File: config.mk
export PLATFORM = asap7
export DESIGN_NAME = seven_segment_capture
export DESIGN_NICKNAME = d
export VERILOG_FILES = /design/src/rtl/seven_segment_capture.sv
export SDC_FILE = /design/constraint.sdc
export NUM_CORES = 1
export LEC_CHECK = 0
export ABC_AREA = 1
export BUFFER_PORTS_ARGS = -buffer_cell BUFx2_ASAP7_75t_R
export CAP_MARGIN = 20
export CORE_MARGIN = 1.5
export CORE_UTILIZATION = 60
export CORNER = BC
export CTS_CLUSTER_SIZE = 12
export DETAILED_ROUTE_END_ITERATION = 8
export PLACE_DENSITY = 0.79
export SLEW_MARGIN = 10
export SYNTH_ARGS = -nofsm -noshare
export SYNTH_HDL_FRONTEND = slang
export SYNTH_SLANG_ARGS = --single-unit
File: constraint.sdc
# times in ps, capacitances in fF
create_clock -name clk -period 300 [get_ports clk]
set_input_delay 30 -clock clk [delete_from_list [all_inputs] [get_ports clk]]
set_output_delay 30 -clock clk [all_outputs]
set_load 10 [all_outputs]
File: src/rtl/seven_segment_capture.sv
// Reconstructs a 32-bit hex value by observing a multiplexed seven-segment display bus.
// Optional saturating error counter port enabled by SEVEN_SEGMENT_CAPTURE_ERRCNT_EN.
module seven_segment_capture #(
    parameter int STABLE_CYCLES = 4
) (
    input  logic        clk,
    input  logic        rst,
    input  logic [6:0]  cat,
    input  logic [7:0]  an,
    output logic [31:0] val,
    output logic [7:0]  digit_valid,
    output logic        frame_done,
    output logic        decode_err
`ifdef SEVEN_SEGMENT_CAPTURE_ERRCNT_EN
    ,
    output logic [7:0]  err_count
`endif
);

    localparam logic [15:0] CNT_MAX  = 16'(STABLE_CYCLES);
    localparam logic [15:0] CNT_FIRE = 16'(STABLE_CYCLES - 1);

    logic [6:0]  r_cat_meta, r_cat_sync;
    logic [7:0]  r_an_meta, r_an_sync;
    logic [14:0] r_prev;
    logic [15:0] r_cnt;
    logic [7:0]  r_seen;
    logic [31:0] r_val;
    logic [7:0]  r_digit_valid;
    logic        r_frame_done;
    logic        r_decode_err;

    logic [7:0]  w_dmask;
    logic        w_onehot;
    logic        w_same;
    logic        w_capture;
    logic [7:0]  w_cap_mask;
    logic [6:0]  w_cap_pat;
    logic [7:0]  w_seen_next;
    logic        w_known;
    logic [3:0]  w_nibble;

    // The capture acts on r_prev: it holds the sample that completed the stable run,
    // even if the live sample has already moved on by the time the counter fires.
    always_comb begin
        w_dmask     = ~r_an_sync;
        w_onehot    = (w_dmask != 8'h00) && ((w_dmask & (w_dmask - 8'd1)) == 8'h00);
        w_same      = ({r_cat_sync, r_an_sync} == r_prev);
        w_capture   = (r_cnt == CNT_FIRE);
        w_cap_mask  = ~r_prev[7:0];
        w_cap_pat   = ~r_prev[14:8];
        w_seen_next = r_seen | w_cap_mask;
    end

    always_comb begin
        // NOTE: defaults first so every path assigns both outputs and no latch is inferred.
        w_known  = 1'b1;
        w_nibble = 4'h0;
        case (w_cap_pat)
            7'h3F: w_nibble = 4'h0;
            7'h06: w_nibble = 4'h1;
            7'h5B: w_nibble = 4'h2;
            7'h4F: w_nibble = 4'h3;
            7'h66: w_nibble = 4'h4;
            7'h6D: w_nibble = 4'h5;
            7'h7D: w_nibble = 4'h6;
            7'h07: w_nibble = 4'h7;
            7'h7F: w_nibble = 4'h8;
            7'h6F: w_nibble = 4'h9;
            7'h77: w_nibble = 4'hA;
            7'h7C: w_nibble = 4'hB;
            7'h39: w_nibble = 4'hC;
            7'h5E: w_nibble = 4'hD;
            7'h79: w_nibble = 4'hE;
            7'h71: w_nibble = 4'hF;
            default: w_known = 1'b0;
        endcase
    end

    // NOTE: non-blocking assignments keep every register sampling pre-edge values.
    always_ff @(posedge clk) begin
        if (rst) begin
            r_cat_meta    <= '1;
            r_cat_sync    <= '1;
            r_an_meta     <= '1;
            r_an_sync     <= '1;
            r_prev        <= '1;
            r_cnt         <= '0;
            r_seen        <= '0;
            r_val         <= '0;
            r_digit_valid <= '0;
            r_frame_done  <= 1'b0;
            r_decode_err  <= 1'b0;
        end else begin
            r_cat_meta <= cat;
            r_cat_sync <= r_cat_meta;
            r_an_meta  <= an;
            r_an_sync  <= r_an_meta;
            r_prev     <= {r_cat_sync, r_an_sync};

            if (!w_same || !w_onehot) begin
                r_cnt <= '0;
            end else if (r_cnt != CNT_MAX) begin
                r_cnt <= r_cnt + 16'd1;
            end

            r_frame_done <= 1'b0;
            if (w_capture) begin
                if (w_known) begin
                    for (int k = 0; k < 8; k++) begin
                        if (w_cap_mask[k]) begin
                            r_val[4*k +: 4] <= w_nibble;
                        end
                    end
                    r_digit_valid <= r_digit_valid | w_cap_mask;
                    if (w_seen_next == 8'hFF) begin
                        r_frame_done <= 1'b1;
                        r_seen       <= '0;
                    end else begin
                        r_seen <= w_seen_next;
                    end
                end else begin
                    r_decode_err <= 1'b1;
                end
            end
        end
    end

`ifdef SEVEN_SEGMENT_CAPTURE_ERRCNT_EN
    logic [7:0] r_err_count;

    always_ff @(posedge clk) begin
        if (rst) begin
            r_err_count <= '0;
        end else if (w_capture && !w_known && (r_err_count != 8'hFF)) begin
            r_err_count <= r_err_count + 8'd1;
        end
    end

    assign err_count = r_err_count;
`endif

    assign val         = r_val;
    assign digit_valid = r_digit_valid;
    assign frame_done  = r_frame_done;
    assign decode_err  = r_decode_err;

endmodule

File: asap7_excerpts/config.mk
# Some lines of asap7/config.mk
# A value set with ?= is a default, which the design's own settings replace.
export DONT_USE_CELLS          = *x1p*_ASAP7* *xp*_ASAP7*
export DONT_USE_CELLS          += SDF* ICG*
export PLACE_DENSITY ?= 0.60
export MIN_ROUTING_LAYER       ?= M2
export MIN_CLK_ROUTING_LAYER   ?= M4
export MAX_ROUTING_LAYER       ?= M7
File: asap7_excerpts/tech.lef
# Some lines of asap7/lef/asap7_tech_1x_201209.lef
LAYER M1
  TYPE ROUTING ;
  DIRECTION VERTICAL ;
  PITCH 0.036 ;
  WIDTH 0.018 ;
END M1
LAYER M2
  TYPE ROUTING ;
  DIRECTION HORIZONTAL ;
  WIDTH 0.018 ;
  PITCH 0.045 0.036 ;
END M2
LAYER M3
  TYPE ROUTING ;
  DIRECTION VERTICAL ;
  PITCH 0.036 ;
  WIDTH 0.018 ;
END M3
LAYER M4
  TYPE ROUTING ;
  DIRECTION HORIZONTAL ;
  PITCH 0.048 ;
  WIDTH 0.024 ;
END M4
LAYER M5
  TYPE ROUTING ;
  DIRECTION VERTICAL ;
  PITCH 0.048 ;
  WIDTH 0.024 ;
END M5
LAYER M6
  TYPE ROUTING ;
  DIRECTION HORIZONTAL ;
  PITCH 0.064 ;
  WIDTH 0.032 ;
END M6
LAYER M7
  TYPE ROUTING ;
  DIRECTION VERTICAL ;
  PITCH 0.064 ;
  WIDTH 0.032 ;
  TYPE ROUTING ;
  DIRECTION VERTICAL ;
END M7
# Some lines of asap7/lef/asap7sc7p5t_28_R_1x_220121a.lef
SITE asap7sc7p5t
  CLASS CORE ;
  SIZE 0.054 BY 0.270 ;
END asap7sc7p5t
File: asap7_excerpts/setRC.tcl
# Some lines of asap7/setRC.tcl
# kohm/um and fF/um, for estimates until the routed wires are extracted.
set_layer_rc -layer M2 -resistance 4.62311E-02 -capacitance 1.84542E-01
set_layer_rc -layer M3 -resistance 3.63251E-02 -capacitance 1.53955E-01
set_layer_rc -layer M4 -resistance 2.03083E-02 -capacitance 1.89434E-01
set_layer_rc -layer M5 -resistance 1.93005E-02 -capacitance 1.71593E-01
set_layer_rc -layer M6 -resistance 1.18619E-02 -capacitance 1.76146E-01
set_layer_rc -layer M7 -resistance 1.25311E-02 -capacitance 1.47030E-01
set_wire_rc -signal -resistance 3.23151E-02 -capacitance 1.73323E-01
set_wire_rc -clock -resistance 5.13971E-02 -capacitance 1.44549E-01
File: asap7_excerpts/cells.lib
/* An excerpt, not the whole library; the values are those that the flow read. Cells: for some kinds
   of gate, the type with the most total area after synthesis (run 1). It also covers part of the
   worst setup path after layout (run 1). Some of that path's arcs have their delay table, in full.
   The other tables are samples, cut to their first index points. Units and nominal conditions, the
   same in each file, are given once. Everything else is left out. */
/* asap7/lib/NLDM/asap7sc7p5t_AO_RVT_FF_nldm_211120.lib.gz */
library (asap7sc7p5t_AO_RVT_FF_nldm_211120) {
  delay_model : table_lookup;
  capacitive_load_unit (1,ff);
  leakage_power_unit : "1pW";
  time_unit : "1ps";
  voltage_unit : "1V";
  nom_temperature : 0;
  nom_voltage : 0.77;
  operating_conditions (PVT_0P77V_0C) {
    process : 1;
    temperature : 0;
    voltage : 0.77;
  }
  cell (AOI21x1_ASAP7_75t_R) {
    area : 0.11664;
    leakage_power () {
      value : 80.7926;
    }
    pin (Y) {
      direction : output;
      function : "(!A1 * !B) + (!A2 * !B)";
    }
    pin (A1) {
      direction : input;
      capacitance : 1.23979;
      rise_capacitance : 1.22328;
      fall_capacitance : 1.23979;
    }
    pin (A2) {
      direction : input;
      capacitance : 1.08977;
      rise_capacitance : 1.08884;
      fall_capacitance : 1.08977;
    }
    pin (B) {
      direction : input;
      capacitance : 1.24162;
      rise_capacitance : 1.24162;
      fall_capacitance : 1.23913;
    }
  }
}
/* asap7/lib/NLDM/asap7sc7p5t_INVBUF_RVT_FF_nldm_220122.lib.gz */
library (asap7sc7p5t_INVBUF_RVT_FF_nldm_211120) {
  lu_table_template (delay_template_7x7_x1) {
    variable_1 : input_net_transition;
    variable_2 : total_output_net_capacitance;
  }
  cell (INVx2_ASAP7_75t_R) {
    area : 0.05832;
    pin (Y) {
      direction : output;
      function : "!A";
      timing () {
        related_pin : "A";
        timing_sense : negative_unate;
        timing_type : combinational;
        cell_fall (delay_template_7x7_x1) {
          index_1 ("5, 10, 20, 40, 80, 160, 320");
          index_2 ("1.44, 2.88, 5.76, 11.52, 23.04, 46.08, 92.16");
          values ( \
            "4.47426, 6.20442, 9.5891, 16.3103, 29.6125, 56.3383, 109.688", \
            "5.5889, 7.70026, 11.1566, 17.8942, 31.1912, 57.9566, 111.218", \
            "7.02784, 9.84565, 14.151, 21.0103, 34.3626, 60.9401, 114.352", \
            "8.81972, 12.6278, 18.3764, 26.9845, 40.8532, 67.3162, 120.692", \
            "10.8972, 15.9492, 23.5895, 35.3561, 52.8341, 80.2448, 133.61", \
            "13.0908, 19.7824, 30.0078, 45.5245, 69.041, 104.484, 160.105", \
            "14.6247, 23.7224, 37.5652, 58.4144, 90.0868, 136.842, 207.862" \
          );
        }
      }
    }
    pin (A) {
      direction : input;
      capacitance : 1.32045;
      rise_capacitance : 1.31949;
      fall_capacitance : 1.32045;
    }
  }
}
/* asap7/lib/NLDM/asap7sc7p5t_OA_RVT_FF_nldm_211120.lib.gz */
library (asap7sc7p5t_OA_RVT_FF_nldm_211120) {
  cell (OAI21x1_ASAP7_75t_R) {
    area : 0.11664;
    leakage_power () {
      value : 91.5746;
    }
    pin (Y) {
      direction : output;
      function : "(!A1 * !A2) + (!B)";
    }
    pin (A1) {
      direction : input;
      capacitance : 1.23921;
      rise_capacitance : 1.23921;
      fall_capacitance : 1.22492;
    }
    pin (A2) {
      direction : input;
      capacitance : 1.07892;
      rise_capacitance : 1.07761;
      fall_capacitance : 1.07892;
    }
    pin (B) {
      direction : input;
      capacitance : 1.37889;
      rise_capacitance : 1.37827;
      fall_capacitance : 1.37889;
    }
  }
}
/* asap7/lib/NLDM/asap7sc7p5t_SIMPLE_RVT_FF_nldm_211120.lib.gz */
library (asap7sc7p5t_SIMPLE_RVT_FF_nldm_250407) {
  lu_table_template (delay_template_7x7) {
    variable_1 : input_net_transition;
    variable_2 : total_output_net_capacitance;
  }
  cell (AND3x4_ASAP7_75t_R) {
    area : 0.20412;
    pin (Y) {
      direction : output;
      function : "(A * B * C)";
      timing () {
        related_pin : "C";
        timing_sense : positive_unate;
        timing_type : combinational;
        cell_rise (delay_template_7x7) {
          index_1 ("5, 10, 20, 40, 80, 160, 320");
          index_2 ("2.88, 5.76, 11.52, 23.04, 46.08, 92.16, 184.32");
          values ( \
            "20.7938, 23.747, 28.6448, 37.1384, 52.9145, 83.7348, 145.114", \
            "21.6579, 24.6117, 29.5085, 37.9945, 53.7743, 84.599, 145.985", \
            "23.0752, 26.0258, 30.9204, 39.426, 55.1939, 86.0249, 147.426", \
            "25.0937, 28.104, 33.0699, 41.6414, 57.4585, 88.2791, 149.665", \
            "27.8364, 30.9165, 35.9627, 44.6283, 60.585, 91.4947, 152.884", \
            "31.0597, 34.289, 39.4911, 48.3417, 64.3566, 95.3247, 156.835", \
            "33.1514, 36.7311, 42.3276, 51.5006, 67.7579, 98.8182, 160.343" \
          );
        }
      }
    }
    pin (A) {
      direction : input;
      capacitance : 1.08526;
      rise_capacitance : 1.08323;
      fall_capacitance : 1.08526;
    }
    pin (B) {
      direction : input;
      capacitance : 1.04071;
      rise_capacitance : 1.04071;
      fall_capacitance : 1.00843;
    }
    pin (C) {
      direction : input;
      capacitance : 1.07619;
      rise_capacitance : 1.07619;
      fall_capacitance : 1.0428;
    }
  }
  cell (NAND2x1_ASAP7_75t_R) {
    area : 0.08748;
    cell_leakage_power : 73.0228;
    leakage_power () {
      value : 73.0228;
    }
    pin (Y) {
      direction : output;
      function : "(!A) + (!B)";
    }
    pin (A) {
      direction : input;
      capacitance : 1.07898;
      rise_capacitance : 1.07898;
      fall_capacitance : 1.04531;
    }
    pin (B) {
      direction : input;
      capacitance : 1.08055;
      rise_capacitance : 1.07894;
      fall_capacitance : 1.08055;
    }
  }
  cell (NOR2x1_ASAP7_75t_R) {
    area : 0.08748;
    cell_leakage_power : 45.8729;
    leakage_power () {
      value : 45.8729;
    }
    pin (Y) {
      direction : output;
      function : "(!A * !B)";
    }
    pin (A) {
      direction : input;
      capacitance : 1.08944;
      rise_capacitance : 1.05275;
      fall_capacitance : 1.08944;
    }
    pin (B) {
      direction : input;
      capacitance : 1.10419;
      rise_capacitance : 1.10419;
      fall_capacitance : 1.10223;
    }
  }
}
/* asap7/lib/NLDM/asap7sc7p5t_SEQ_RVT_FF_nldm_220123.lib */
library (asap7sc7p5t_SEQ_RVT_FF_nldm_220123) {
  power_lut_template (passive_power_template_7x1) {
    variable_1 : input_transition_time;
  }
  cell (DFFHQNx1_ASAP7_75t_R) {
    area : 0.2916;
    leakage_power () {
      value : 150.698;
    }
    pin (QN) {
      direction : output;
      function : "IQN";
    }
    pin (CLK) {
      direction : input;
      capacitance : 0.52201;
      rise_capacitance : 0.517449;
      fall_capacitance : 0.52201;
      internal_power () {
        when : "(!D * !QN)";
        fall_power (passive_power_template_7x1) {
          index_1 ("5, 10");
          values ( \
            "0.729938, 0.724046" \
          );
        }
      }
    }
    pin (D) {
      direction : input;
      capacitance : 0.62135;
      rise_capacitance : 0.62135;
      fall_capacitance : 0.619256;
    }
    ff (IQN,IQNN) {
      clocked_on : "CLK";
      next_state : "!D";
    }
  }
}
# Use of the excerpt's cells after synthesis (run 1)

Instances and area:

| cell type                     | count | total area (µm²) |
|---|---|---|
| DFFHQNx1                      | 111   | 32.368 |
| NAND2x1                       | 86    | 7.523 |
| AOI21x1                       | 51    | 5.949 |
| NOR2x1                        | 53    | 4.636 |
| OAI21x1                       | 38    | 4.432 |
| AND3x4                        | 1     | 0.204 |
| INVx2                         | 2     | 0.117 |
| types not in the excerpt (26) | 260   | 25.311 |
| all cells                     | 602   | 80.540 |

# Worst setup path after layout (run 1), arc by arc

With extracted wires. A load is pins plus wire; the timer also models wire resistance, so a delay can differ from the table's value at that load.

Path type: reg-to-reg
Clock arrival at the launching flip-flop: 50.1 ps

Arcs:

| cell type | pins    | edges      | input wire delay (ps) | input slew (ps) | load (fF) | cell delay (ps) | output arrival (ps) |
|---|---|---|---|---|---|---|---|
| DFFHQNx1  | CLK->QN | rise->rise | 0.0                   | 23.4            | 8.79      | 64.1            | 114.2 |
| INVx2     | A->Y    | rise->fall | 1.4                   | 62.0            | 3.15      | 15.0            | 130.6 |
| NAND2x1   | B->Y    | fall->rise | 0.3                   | 20.2            | 2.37      | 15.6            | 146.5 |
| NOR2x1    | B->Y    | rise->fall | 0.3                   | 27.6            | 2.17      | 14.8            | 161.6 |
| NAND2x1   | B->Y    | fall->rise | 0.4                   | 21.6            | 2.70      | 17.0            | 179.0 |
| AND3x4    | C->Y    | rise->rise | 0.2                   | 26.3            | 3.50      | 24.3            | 203.4 |
| NAND2x2   | B->Y    | rise->fall | 0.3                   | 11.6            | 13.90     | 19.0            | 222.7 |
| OAI21x1   | A1->Y   | fall->rise | 0.7                   | 37.9            | 1.41      | 17.5            | 241.0 |
| BUFx6f    | A->Y    | rise->rise | 0.1                   | 20.7            | 46.90     | 26.8            | 267.9 |
| OAI21x1   | A2->Y   | rise->fall | 21.0                  | 83.4            | 1.38      | 15.0            | 303.9 |
| AOI21x1   | A1->Y   | fall->rise | 0.1                   | 20.4            | 0.80      | 9.8             | 313.8 |

Data arrival time: 313.8 ps
Data required time: 338.0 ps
Setup slack: 24.2 ps

==> impl_metrics.csv, run 1 <==
group,metric,value,unit
final_layout,final_net_count,684,
worst_setup_path,r2r_cells,10,
route,dr.pass1.iters,4,
route,wl_m3,615,um
global_routing,gr-total-overflow,0,
placement,place.gp.congestion,0.532,
sta,timing.setup.tns,0,ps
sta,setup_viol,0,
clocking,clkSlewWorstSetupHoldPaths,24,ps
synth,yosys.area.top_type,"DFFHQNx1",
worst_setup_path,critPathLaunchType,"flip-flop",
global_routing,gr-usage-m4,2.27,%
final_layout,antenna_cells,0,
sta,hold_viol_final,0,
synth,synth_area,80.5,um2
synth,ys.flop_type,"DFFHQNx1",
global_routing,grt_pass1_vias,4714,
floorplan,dieWidth,14.6,um
clocking,h-tree-depth,3,
outcome,outcome,"finished, final reports clean",
placement,dp_cells,723,
placement,dpl_cell_area,85.0,um2
sta,final_max_slew_viol_count,0,
worst_setup_path,r2r-end,"val[20]",
worst_setup_path,endpoint,"val[20]",
hold_path,hold_depth,3,
floorplan,initial_core_util,61.5,%
sta,fmax,3630,MHz
final_layout,regArea,32.4,um2
global_routing,grtUsagem2,17.5,%
synth,yosys_warnings,1,
route,drc_errors,0,
clocking,clk_latency,51,ps
route,viasPerCell,6.35,
sta,relSlewSlack,51.6,%
synth,syn_inst,602,
route,wl_m2,534,um
final_layout,finalNonFillerCells,756,
clocking,clk_path_buf_depth,2,
worst_setup_path,worstSetupStartpoint,"r_prev[8]",
floorplan,chipHeight,14.6,um
worst_setup_path,r2r_start,"r_prev[8]",
hold_path,hold_class,"input pin to flip-flop",
final_layout,syn_to_final_growth,10.7,%
final_layout,final_area,89.2,um2
power,p_leak,55.2,nW
sta,worst_pin_slew,155,ps
synth,seq_area_frac_synth,40.2,%
worst_setup_path,crit_type,"flip-flop to flip-flop",
final_layout,fillerInstances,673,
clocking,root_buffer,"BUFx4",
sta,rsz0062_at_grt,"no",
clocking,cts_made_buffers,9,
synth,async_flop_share,0,%
global_routing,grtUsageTotal,7.69,%
route,routed_wl,1.26,mm
floorplan,die_area,213,um2
global_routing,grt_max_degree,41,
worst_setup_path,critPathArrivalTime,314,ps
synth,synth-seq-cells,111,
power,ir_drop,4530,uV
route,wl_per_cell,1.67,um
route,drt_first_iter_violations,96,
final_layout,multiInputGateArea,40.9,um2
sta,period_needed,276,ps
clocking,postCtsSetupRepairBufs,0,
worst_setup_path,critical_path.endpoint_type,"flip-flop",
floorplan,rows,42,
synth,syn_avg_cell_area,0.134,um2
floorplan,io_pins,59,
synth,yosysUniqueCellTypes,33,
global_routing,grt_pass1_wl,2.16,mm
route,antenna_left,0,
synth,synth.most_common_cell,"DFFHQNx1",
clocking,clock_sinks,111,
run,drv_cap,0,
route,m4_length,87,um
worst_setup_path,reg2reg_slack,24,ps
floorplan,core_area,131,um2
synth,synthTopCellsByCount,"111 x DFFHQNx1, 86 x NAND2x1, 85 x INVx1",
final_layout,drive_gt1_share,23.8,%
global_routing,use_m3,15.6,%
sta,fin_crit_sh,91.9,%
worst_setup_path,crit_fanout,38,
worst_setup_path,cp_data_required_time,338,ps
power,p_per_area,11800,mW/mm2
global_routing,grt.busiest_layer,"M2",
synth,synth_top_area_share,40.2,%
synth,synthTopCellsByArea,"DFFHQNx1 40%, NAND2x1 9.3%, NAND3x1 7.6%",
route,vias,4799,
synth,syn-num-nets,619,
sta,fin_skew,4.23,ps
placement,dp_hpwl,960,um
clocking,cts_tree,"built",
placement,io_buffer_count,58,
## critical path, cell delays in order (launching register included)
cell      delay (ps)
DFFHQNx1          64
INVx2             15
NAND2x1           16
NOR2x1            15
NAND2x1           17
AND3x4            24
NAND2x2           19
OAI21x1           18
BUFx6f            27
OAI21x1           15
AOI21x1           10
## registers in the layout, indices dropped and copies added, names as in the netlist
register and cells:
r_cat_meta 7, val 32, r_seen 8, decode_err 1
r_prev 15, r_cat_sync 7, digit_valid 8, r_an_meta 8
r_cnt 16, frame_done 1, r_an_sync 8
## repair_timing
action	4_1_cts	5_1_grt
hold endpoints to repair	15	2
hold buffers	15	2
gates resized for setup	0	0
## logic make-up (layout without fill, tap and decap cells)
logic type | Yosys count | in the layout | synth area share (%)
and+or+nand+nor | 239 | 239 | 31.4
AOI/OAI and AO/OA | 121 | 121 | 17.5
buffers and inverters | 121 | 191 | 9.00
DFF | 111 | 111 | 40.2
xor gates and xnor gates | 9 | 9 | 1.79
adders and majority gates | 1 | 1 | 0.163
## stage by stage
stage	util (%)	setup WS (ps)	total power, mW	hold WS, ps
5_1_grt	68.0	15.9	1.07	0.351
3_5_place_dp	64.9	40.0	0.651	30.6
3_3_place_gp	64.9	42.3	0.650	30.5
4_1_cts	67.9	33.2	1.05	1.08
6_report	68.0	24.2	1.05	2.27
2_1_floorplan	-	65.4	0.644	30.4
## cell type report
cell class | instances | area share, %
multi-input combinational | 370 | 45.9
sequential | 111 | 36.3
timing repair buffer | 87 | 7.44
inverter | 88 | 4.38
tap | 84 | 2.75
clock buffer | 14 | 2.71
clock inverter | 2 | 0.507
## worst min path at each step
stage / from / to / slack, ps
after detailed placement: r_an_meta[4] / r_an_sync[4] / 31
after CTS: an[1] / r_an_meta[1] / 1
after floorplan: r_an_meta[0] / r_an_sync[0] / 30
after global routing: an[1] / r_an_meta[1] / 0.4
after global placement: r_an_meta[0] / r_an_sync[0] / 31
final: an[1] / r_an_meta[1] / 2
## where the power goes
group / leakage, nW / switching [mW] / internal, mW
Combinational: 35.9 / 0.0352 / 0.0273
Sequential: 16.9 / 0.00947 / 0.561
Clock: 2.38 / 0.193 / 0.224
## cells in the final DEF, fill, tap and decap left out
master and n:
AND3x1 6, NOR2x1 53, BUFx4f 1, AND2x2 8, XNOR2x2 4, OA21x2 12
CKINVDCx6p67 1, BUFx3 10, INVx5 1, AOI22x1 4, INVx2 2, OAI21x1 38
OR4x1 3, OR3x1 1, AO21x1 5, AND4x1 7, NOR2x2 1, BUFx4 9
MAJx2 1, AOI21x1 51, XOR2x2 5, OR2x2 17, BUFx24 3, OA211x2 1
OAI22x1 3, DFFHQNx1 111, BUFx6f 2, AND3x4 1, INVx3 1, AO22x1 7
NAND2x1 86, NAND3x1 38, NOR3x1 14, BUFx2 76, INVx1 85, NAND2x2 4
## routing by layer
| layer | vias up | part of all wire [%] |
|---|---|---|
| M2 | 2558 | 42 |
| M4 | 34 | 6.9 |
| M6 | 0 | 0 |
| M1 | 2035 | - |
| M7 | - | 0 |
| M3 | 172 | 49 |
| M5 | 0 | 1.7 |
(Power assumes the default switching activity.)
==> inputs of run 2 (changes only) <==
CTS_BUF_LIST = BUFx4_ASAP7_75t_R BUFx8_ASAP7_75t_R BUFx16f_ASAP7_75t_R   (was unset)
==> run 2 against run 1 <==
Compared with the run above: critical path depth did not move; count of clock-buffer cells in the layout did not move; setup slack worse by 2.5 ps; non-clock buffer count fell by 1; wire length fell by 0.16%; worst hold slack gained 0.26 ps; utilization fell by 0.26 points; fmax down 0.90%.
==> impl_metrics.csv, run 2 (synthesis gave the netlist of run 1 again) <==
group,metric,value,unit
final_layout,layout_common_cells,"111 x DFFHQNx1, 86 x NAND2x1, 85 x INVx1, 74 x BUFx2, 53 x NOR2x1",
worst_setup_path,cp_data_required_time,338,ps
hold_path,hold_path_end,"r_an_meta[1]",
final_layout,drive_gt1_share,23.7,%
floorplan,die_area,213,um2
worst_setup_path,critical_path.endpoint_type,"flip-flop",
route,drt_first_iter_violations,81,
final_layout,syn_to_final_growth,10.3,%
route,wl_m2,533,um
clocking,cts_tree,"built",
route,m4_length,87,um
placement,io_buffer_count,58,
route,wl_per_cell,1.67,um
global_routing,grt_pass1_vias,4701,
worst_setup_path,critPathLaunchType,"flip-flop",
floorplan,initial_core_util,61.5,%
final_layout,final_util,67.8,%
hold_path,hold_class,"input pin to flip-flop",
final_layout,final_common_cell,"DFFHQNx1",
clocking,root_buffer,"BUFx4",
run,drv_cap,0,
route,drc_errors,0,
sta,setup_viol,0,
route,dr.pass1.iters,3,
sta,worst_pin_slew,150,ps
final_layout,finalNonFillerCells,755,
floorplan,rows,42,
power,p_per_area,11400,mW/mm2
floorplan,core_area,131,um2
route,viasPerCell,6.38,
route,antenna_left,0,
floorplan,io_pins,59,
route,routed_wl,1.26,mm
power,p_leak,54.8,nW
sta,timing.setup.tns,0,ps
worst_setup_path,crit_type,"flip-flop to flip-flop",
worst_setup_path,critPathArrivalTime,316,ps
final_layout,largest_reg_flops,32,
worst_setup_path,r2r_start,"r_prev[8]",
floorplan,dieWidth,14.6,um
sta,hold_viol_final,0,
global_routing,gr-usage-m4,2.27,%
hold_path,worstHoldStart,"an[1]",
clocking,cts_made_buffers,9,
worst_setup_path,slowest_stage,"DFFHQNx1",
floorplan,chipHeight,14.6,um
global_routing,grtUsagem2,17.3,%
global_routing,use_m3,15.5,%
clocking,clk_latency,51,ps
sta,hold_ws,2.53,ps
sta,fin_crit_sh,92.8,%
clocking,clk_path_buf_depth,2,
sta,fin_skew,4.06,ps
clocking,clkSlewWorstSetupHoldPaths,24,ps
hold_path,hold_depth,3,
placement,dp_hpwl,960,um
worst_setup_path,path_buf_inv,2,
final_layout,final_net_count,683,
worst_setup_path,crit_chain,"INVx2 > NAND2x1 > NOR2x1 > NAND2x1 > AND3x4 > NAND2x2 > OAI21x1 > BUFx6f > OAI21x1 > AOI21x1",
worst_setup_path,r2r_cells,10,
clocking,postCtsSetupRepairBufs,0,
global_routing,grt_pass1_wl,2.15,mm
outcome,outcome,"finished, final reports clean",
power,ir_drop,4060,uV
worst_setup_path,critPathMaxStageDelay,64,ps
global_routing,grt.busiest_layer,"M2",
sta,final_max_slew_viol_count,0,
worst_setup_path,crit_family,"simple AND/OR/NAND/NOR gates",
global_routing,gr-total-overflow,0,
sta,fmax,3590,MHz
route,vias,4814,
worst_setup_path,reg2reg_slack,22,ps
clocking,clock_sinks,111,
worst_setup_path,r2r-end,"val[20]",
placement,place.gp.congestion,0.532,
global_routing,grt_max_degree,41,
global_routing,grtUsageTotal,7.64,%
worst_setup_path,crit_fanout,38,
clocking,h-tree-depth,3,
route,wl_m3,614,um
final_layout,antenna_cells,0,
sta,relSlewSlack,53.0,%
placement,dp_cells,723,
sta,period_needed,278,ps
sta,rsz0062_at_grt,"no",
[run 2: cell types whose count changed in the layout (fill, tap and decap cells not counted)]
cell	change
BUFx16f	+3
BUFx2	-2
BUFx24	-3
BUFx4	+1
BUFx4f	-1
BUFx8	+1
[run 2: what timing repair did]
item | in CTS | in global routing
resized for setup | 0 | 0
endpoints found under the hold margin | 15 | 1
hold buffers | 15 | 1
[run 2: how the worst max path moves through the flow]
stage	from	to	slack (ps)	depth (start not counted)
6_report	r_prev[8]	val[20]	22	10
3_5_place_dp	r_prev[10]	digit_valid[2]	40	10
4_1_cts	r_prev[8]	digit_valid[0]	33	10
2_1_floorplan	r_prev[13]	val[11]	65	10
3_3_place_gp	r_prev[10]	digit_valid[2]	42	10
5_1_grt	r_prev[10]	val[20]	16	10
[run 2: tightest hold or removal path: stages]
cell,delay (ps)
BUFx2,10
BUFx2,12
OR2x2,15
[run 2: layout make-up]
| class | count | area (um2) |
|---|---|---|
| clock inverter | 2 | 0.452 |
| sequential | 111 | 32.4 |
| fill | 678 | 42.2 |
| multi-input combinational | 370 | 40.9 |
| timing repair buffer | 86 | 6.56 |
| inverter | 88 | 3.91 |
| clock buffer | 14 | 2.16 |
| tap | 84 | 2.45 |
[run 2: where the power goes]
group / switching [mW] / total, mW / leakage [nW] / internal [mW]
Clock: 0.192 / 0.384 / 2.09 / 0.192
Sequential: 0.00947 / 0.570 / 16.9 / 0.561
Combinational: 0.0351 / 0.0622 / 35.9 / 0.0271
[run 2: metal layers]
layer	part of all wire (%)	vias up
M7	0	-
M6	0	0
M5	1.8	0
M4	6.9	34
M3	49	172
M2	42	2575
M1	-	2033
[run 2: stage by stage]
step | total power [mW] | cell area, um2 | setup WS [ps]
finish | 1.02 | 88.8 | 21.6
global route | 1.04 | 88.8 | 15.9
CTS | 1.02 | 88.7 | 32.9
detailed placement | 0.651 | 85.0 | 40.0
global placement | 0.650 | 85.0 | 42.3
floorplan | 0.644 | 80.5 | 65.4
==> inputs of run 3 (changes only) <==
RECOVER_POWER = 50   (was unset)
==> run 3 against run 2 <==
Compared with the run above: critical path depth did not move; non-clock buffer count did not move; worst hold slack barely moved; register-to-register slack about the same; final cell count stayed put; largest power group unchanged.
==> impl_metrics.csv, run 3 (synthesis gave the netlist of run 1 again) <==
group,metric,value,unit
placement,place.gp.congestion,0.532,
placement,dp_hpwl,960,um
worst_setup_path,critical_path.endpoint_type,"flip-flop",
worst_setup_path,cp_data_required_time,338,ps
placement,io_buffer_count,58,
floorplan,chipHeight,14.6,um
floorplan,rows,42,
worst_setup_path,critPathLaunchType,"flip-flop",
placement,dpl_cell_area,85.0,um2
route,wl_m2,537,um
worst_setup_path,reg2reg_slack,20,ps
placement,dp_cells,723,
final_layout,final_util,67.8,%
clocking,clk_latency,51,ps
floorplan,dieWidth,14.6,um
route,m4_length,82,um
power,pwr-share-seq,56.1,%
hold_path,hold_class,"input pin to flip-flop",
route,wl_per_cell,1.67,um
outcome,outcome,"finished, final reports clean",
worst_setup_path,endpoint,"val[20]",
sta,period_needed,280,ps
final_layout,final_net_count,683,
clocking,root_buffer,"BUFx4",
worst_setup_path,r2r_cells,10,
sta,setup_viol,0,
power,internal-power,779,uW
final_layout,final_common_cell,"DFFHQNx1",
route,wl_m3,615,um
clocking,clkSlewWorstSetupHoldPaths,24,ps
final_layout,layout_common_cells,"111 x DFFHQNx1, 86 x NAND2x1, 85 x INVx1, 75 x BUFx2, 53 x NOR2x1",
sta,rsz0062_at_grt,"no",
final_layout,drive_gt1_share,23.7,%
route,dr.max_layer_used,"M5",
power,p_leak,54.8,nW
worst_setup_path,r2r-end,"val[20]",
route,routed_wl,1.26,mm
power,p_clk_share,37.8,%
sta,timing.setup.tns,0,ps
clocking,clk_path_buf_depth,2,
power,ir_drop,4080,uV
global_routing,grtUsageTotal,7.64,%
global_routing,grt_pass1_vias,4701,
route,drt_first_iter_violations,71,
route,dr.pass1.iters,3,
global_routing,grt_max_degree,41,
sta,final_max_slew_viol_count,0,
floorplan,initial_core_util,61.5,%
clocking,cts_tree,"built",
sta,fmax,3580,MHz
worst_setup_path,critPathArrivalTime,318,ps
floorplan,io_pins,59,
final_layout,fillerInstances,678,
floorplan,die_area,213,um2
final_layout,antenna_cells,0,
worst_setup_path,worstSetupStartpoint,"r_prev[8]",
route,antenna_left,0,
worst_setup_path,r2r_start,"r_prev[8]",
final_layout,largest_reg_flops,32,
clocking,clock_sinks,111,
sta,worst_pin_slew,147,ps
final_layout,syn_to_final_growth,10.3,%
hold_path,worstHoldStart,"an[1]",
route,viasPerCell,6.38,
route,vias,4818,
power,switching_share,23.3,%
final_layout,finalNonFillerCells,755,
floorplan,core_area,131,um2
power,p_per_area,11400,mW/mm2
worst_setup_path,crit_fanout,38,
clocking,h-tree-depth,3,
power,comb_power_share,6.1,%
run,drv_cap,0,
worst_setup_path,crit_chain,"INVx2 > NAND2x1 > NOR2x1 > NAND2x1 > AND3x4 > NAND2x2 > OAI21x1 > BUFx6f > OAI21x1 > AOI21x1",
sta,fin_crit_sh,93.2,%
worst_setup_path,slowest_stage,"DFFHQNx1",
global_routing,grt_pass1_wl,2.15,mm
route,drc_errors,0,
power,p_sw,237,uW
clocking,cts_made_buffers,9,
global_routing,gr-total-overflow,0,
sta,relSlewSlack,53.9,%
final_layout,final_area,88.8,um2
worst_setup_path,critPathMaxStageDelay,64,ps
sta,hold_viol_final,0,
worst_setup_path,crit_type,"flip-flop to flip-flop",
sta,fin_skew,4.09,ps
run 3: cell types whose count changed in the layout (fill, tap and decap cells not counted):
cell   delta
BUFx3     -1
BUFx2     +1
run 3: metrics by stage:
step | hold WS [ps] | worst slack (ps) | total power [mW]
2_1_floorplan | 30.4 | 65.4 | 0.644
3_3_place_gp | 30.5 | 42.3 | 0.650
3_5_place_dp | 30.6 | 40.0 | 0.651
4_1_cts | 1.08 | 32.9 | 1.02
5_1_grt | 0.0314 | 15.9 | 1.04
6_report | 2.48 | 20.3 | 1.02
run 3: final cells by class:
class | count | area (um2) | share of cell area [%]
Clock buffer | 14 | 2.16 | 2.43
Clock inverter | 2 | 0.452 | 0.509
Multi-Input combinational cell | 370 | 40.9 | 46.1
Inverter | 88 | 3.91 | 4.40
Timing Repair Buffer | 86 | 6.55 | 7.37
Sequential cell | 111 | 32.4 | 36.4
Tap cell | 84 | 2.45 | 2.76
run 3: how the worst min path moves through the flow:
| stage | cells after the start | slack [ps] | end |
|---|---|---|---|
| after floorplan | 1 | 30 | r_an_sync[0] |
| after global placement | 1 | 31 | r_an_sync[0] |
| after detailed placement | 1 | 31 | r_an_sync[4] |
| after CTS | 3 | 1 | r_an_meta[1] |
| after global routing | 3 | 0.03 | r_an_meta[3] |
| final | 3 | 2 | r_an_meta[1] |
run 3: critical path: cells and delay by family (launching register included):
family / cells / cell delay [ps]
compound gates: 3 / 43
flops: 1 / 64
simple gates: 5 / 91
buf+inv: 2 / 41
run 3: routing by layer:
layer | up-vias | track usage (%)
M1 | 2033 | -
M4 | 34 | 2.27
M6 | 0 | 0
M2 | 2583 | 17.3
M7 | - | 0
M5 | 0 | 2.01
M3 | 168 | 15.5
run 3: power groups by stage:
stage / sequential (mW) / clock [mW] / combinational, mW
global route: 0.571 / 0.402 / 0.0656
CTS: 0.570 / 0.388 / 0.0621
finish: 0.570 / 0.384 / 0.0622
floorplan: 0.589 / 0 / 0.0550
global placement: 0.593 / 0 / 0.0574
detailed placement: 0.593 / 0 / 0.0579
run 3: what timing repair did:
action                                 in CTS  in global routing
hold buffers                               15                  1
gates resized for setup                     0                  0
setup buffers                               0                  0
endpoints found under the hold margin      15                  1
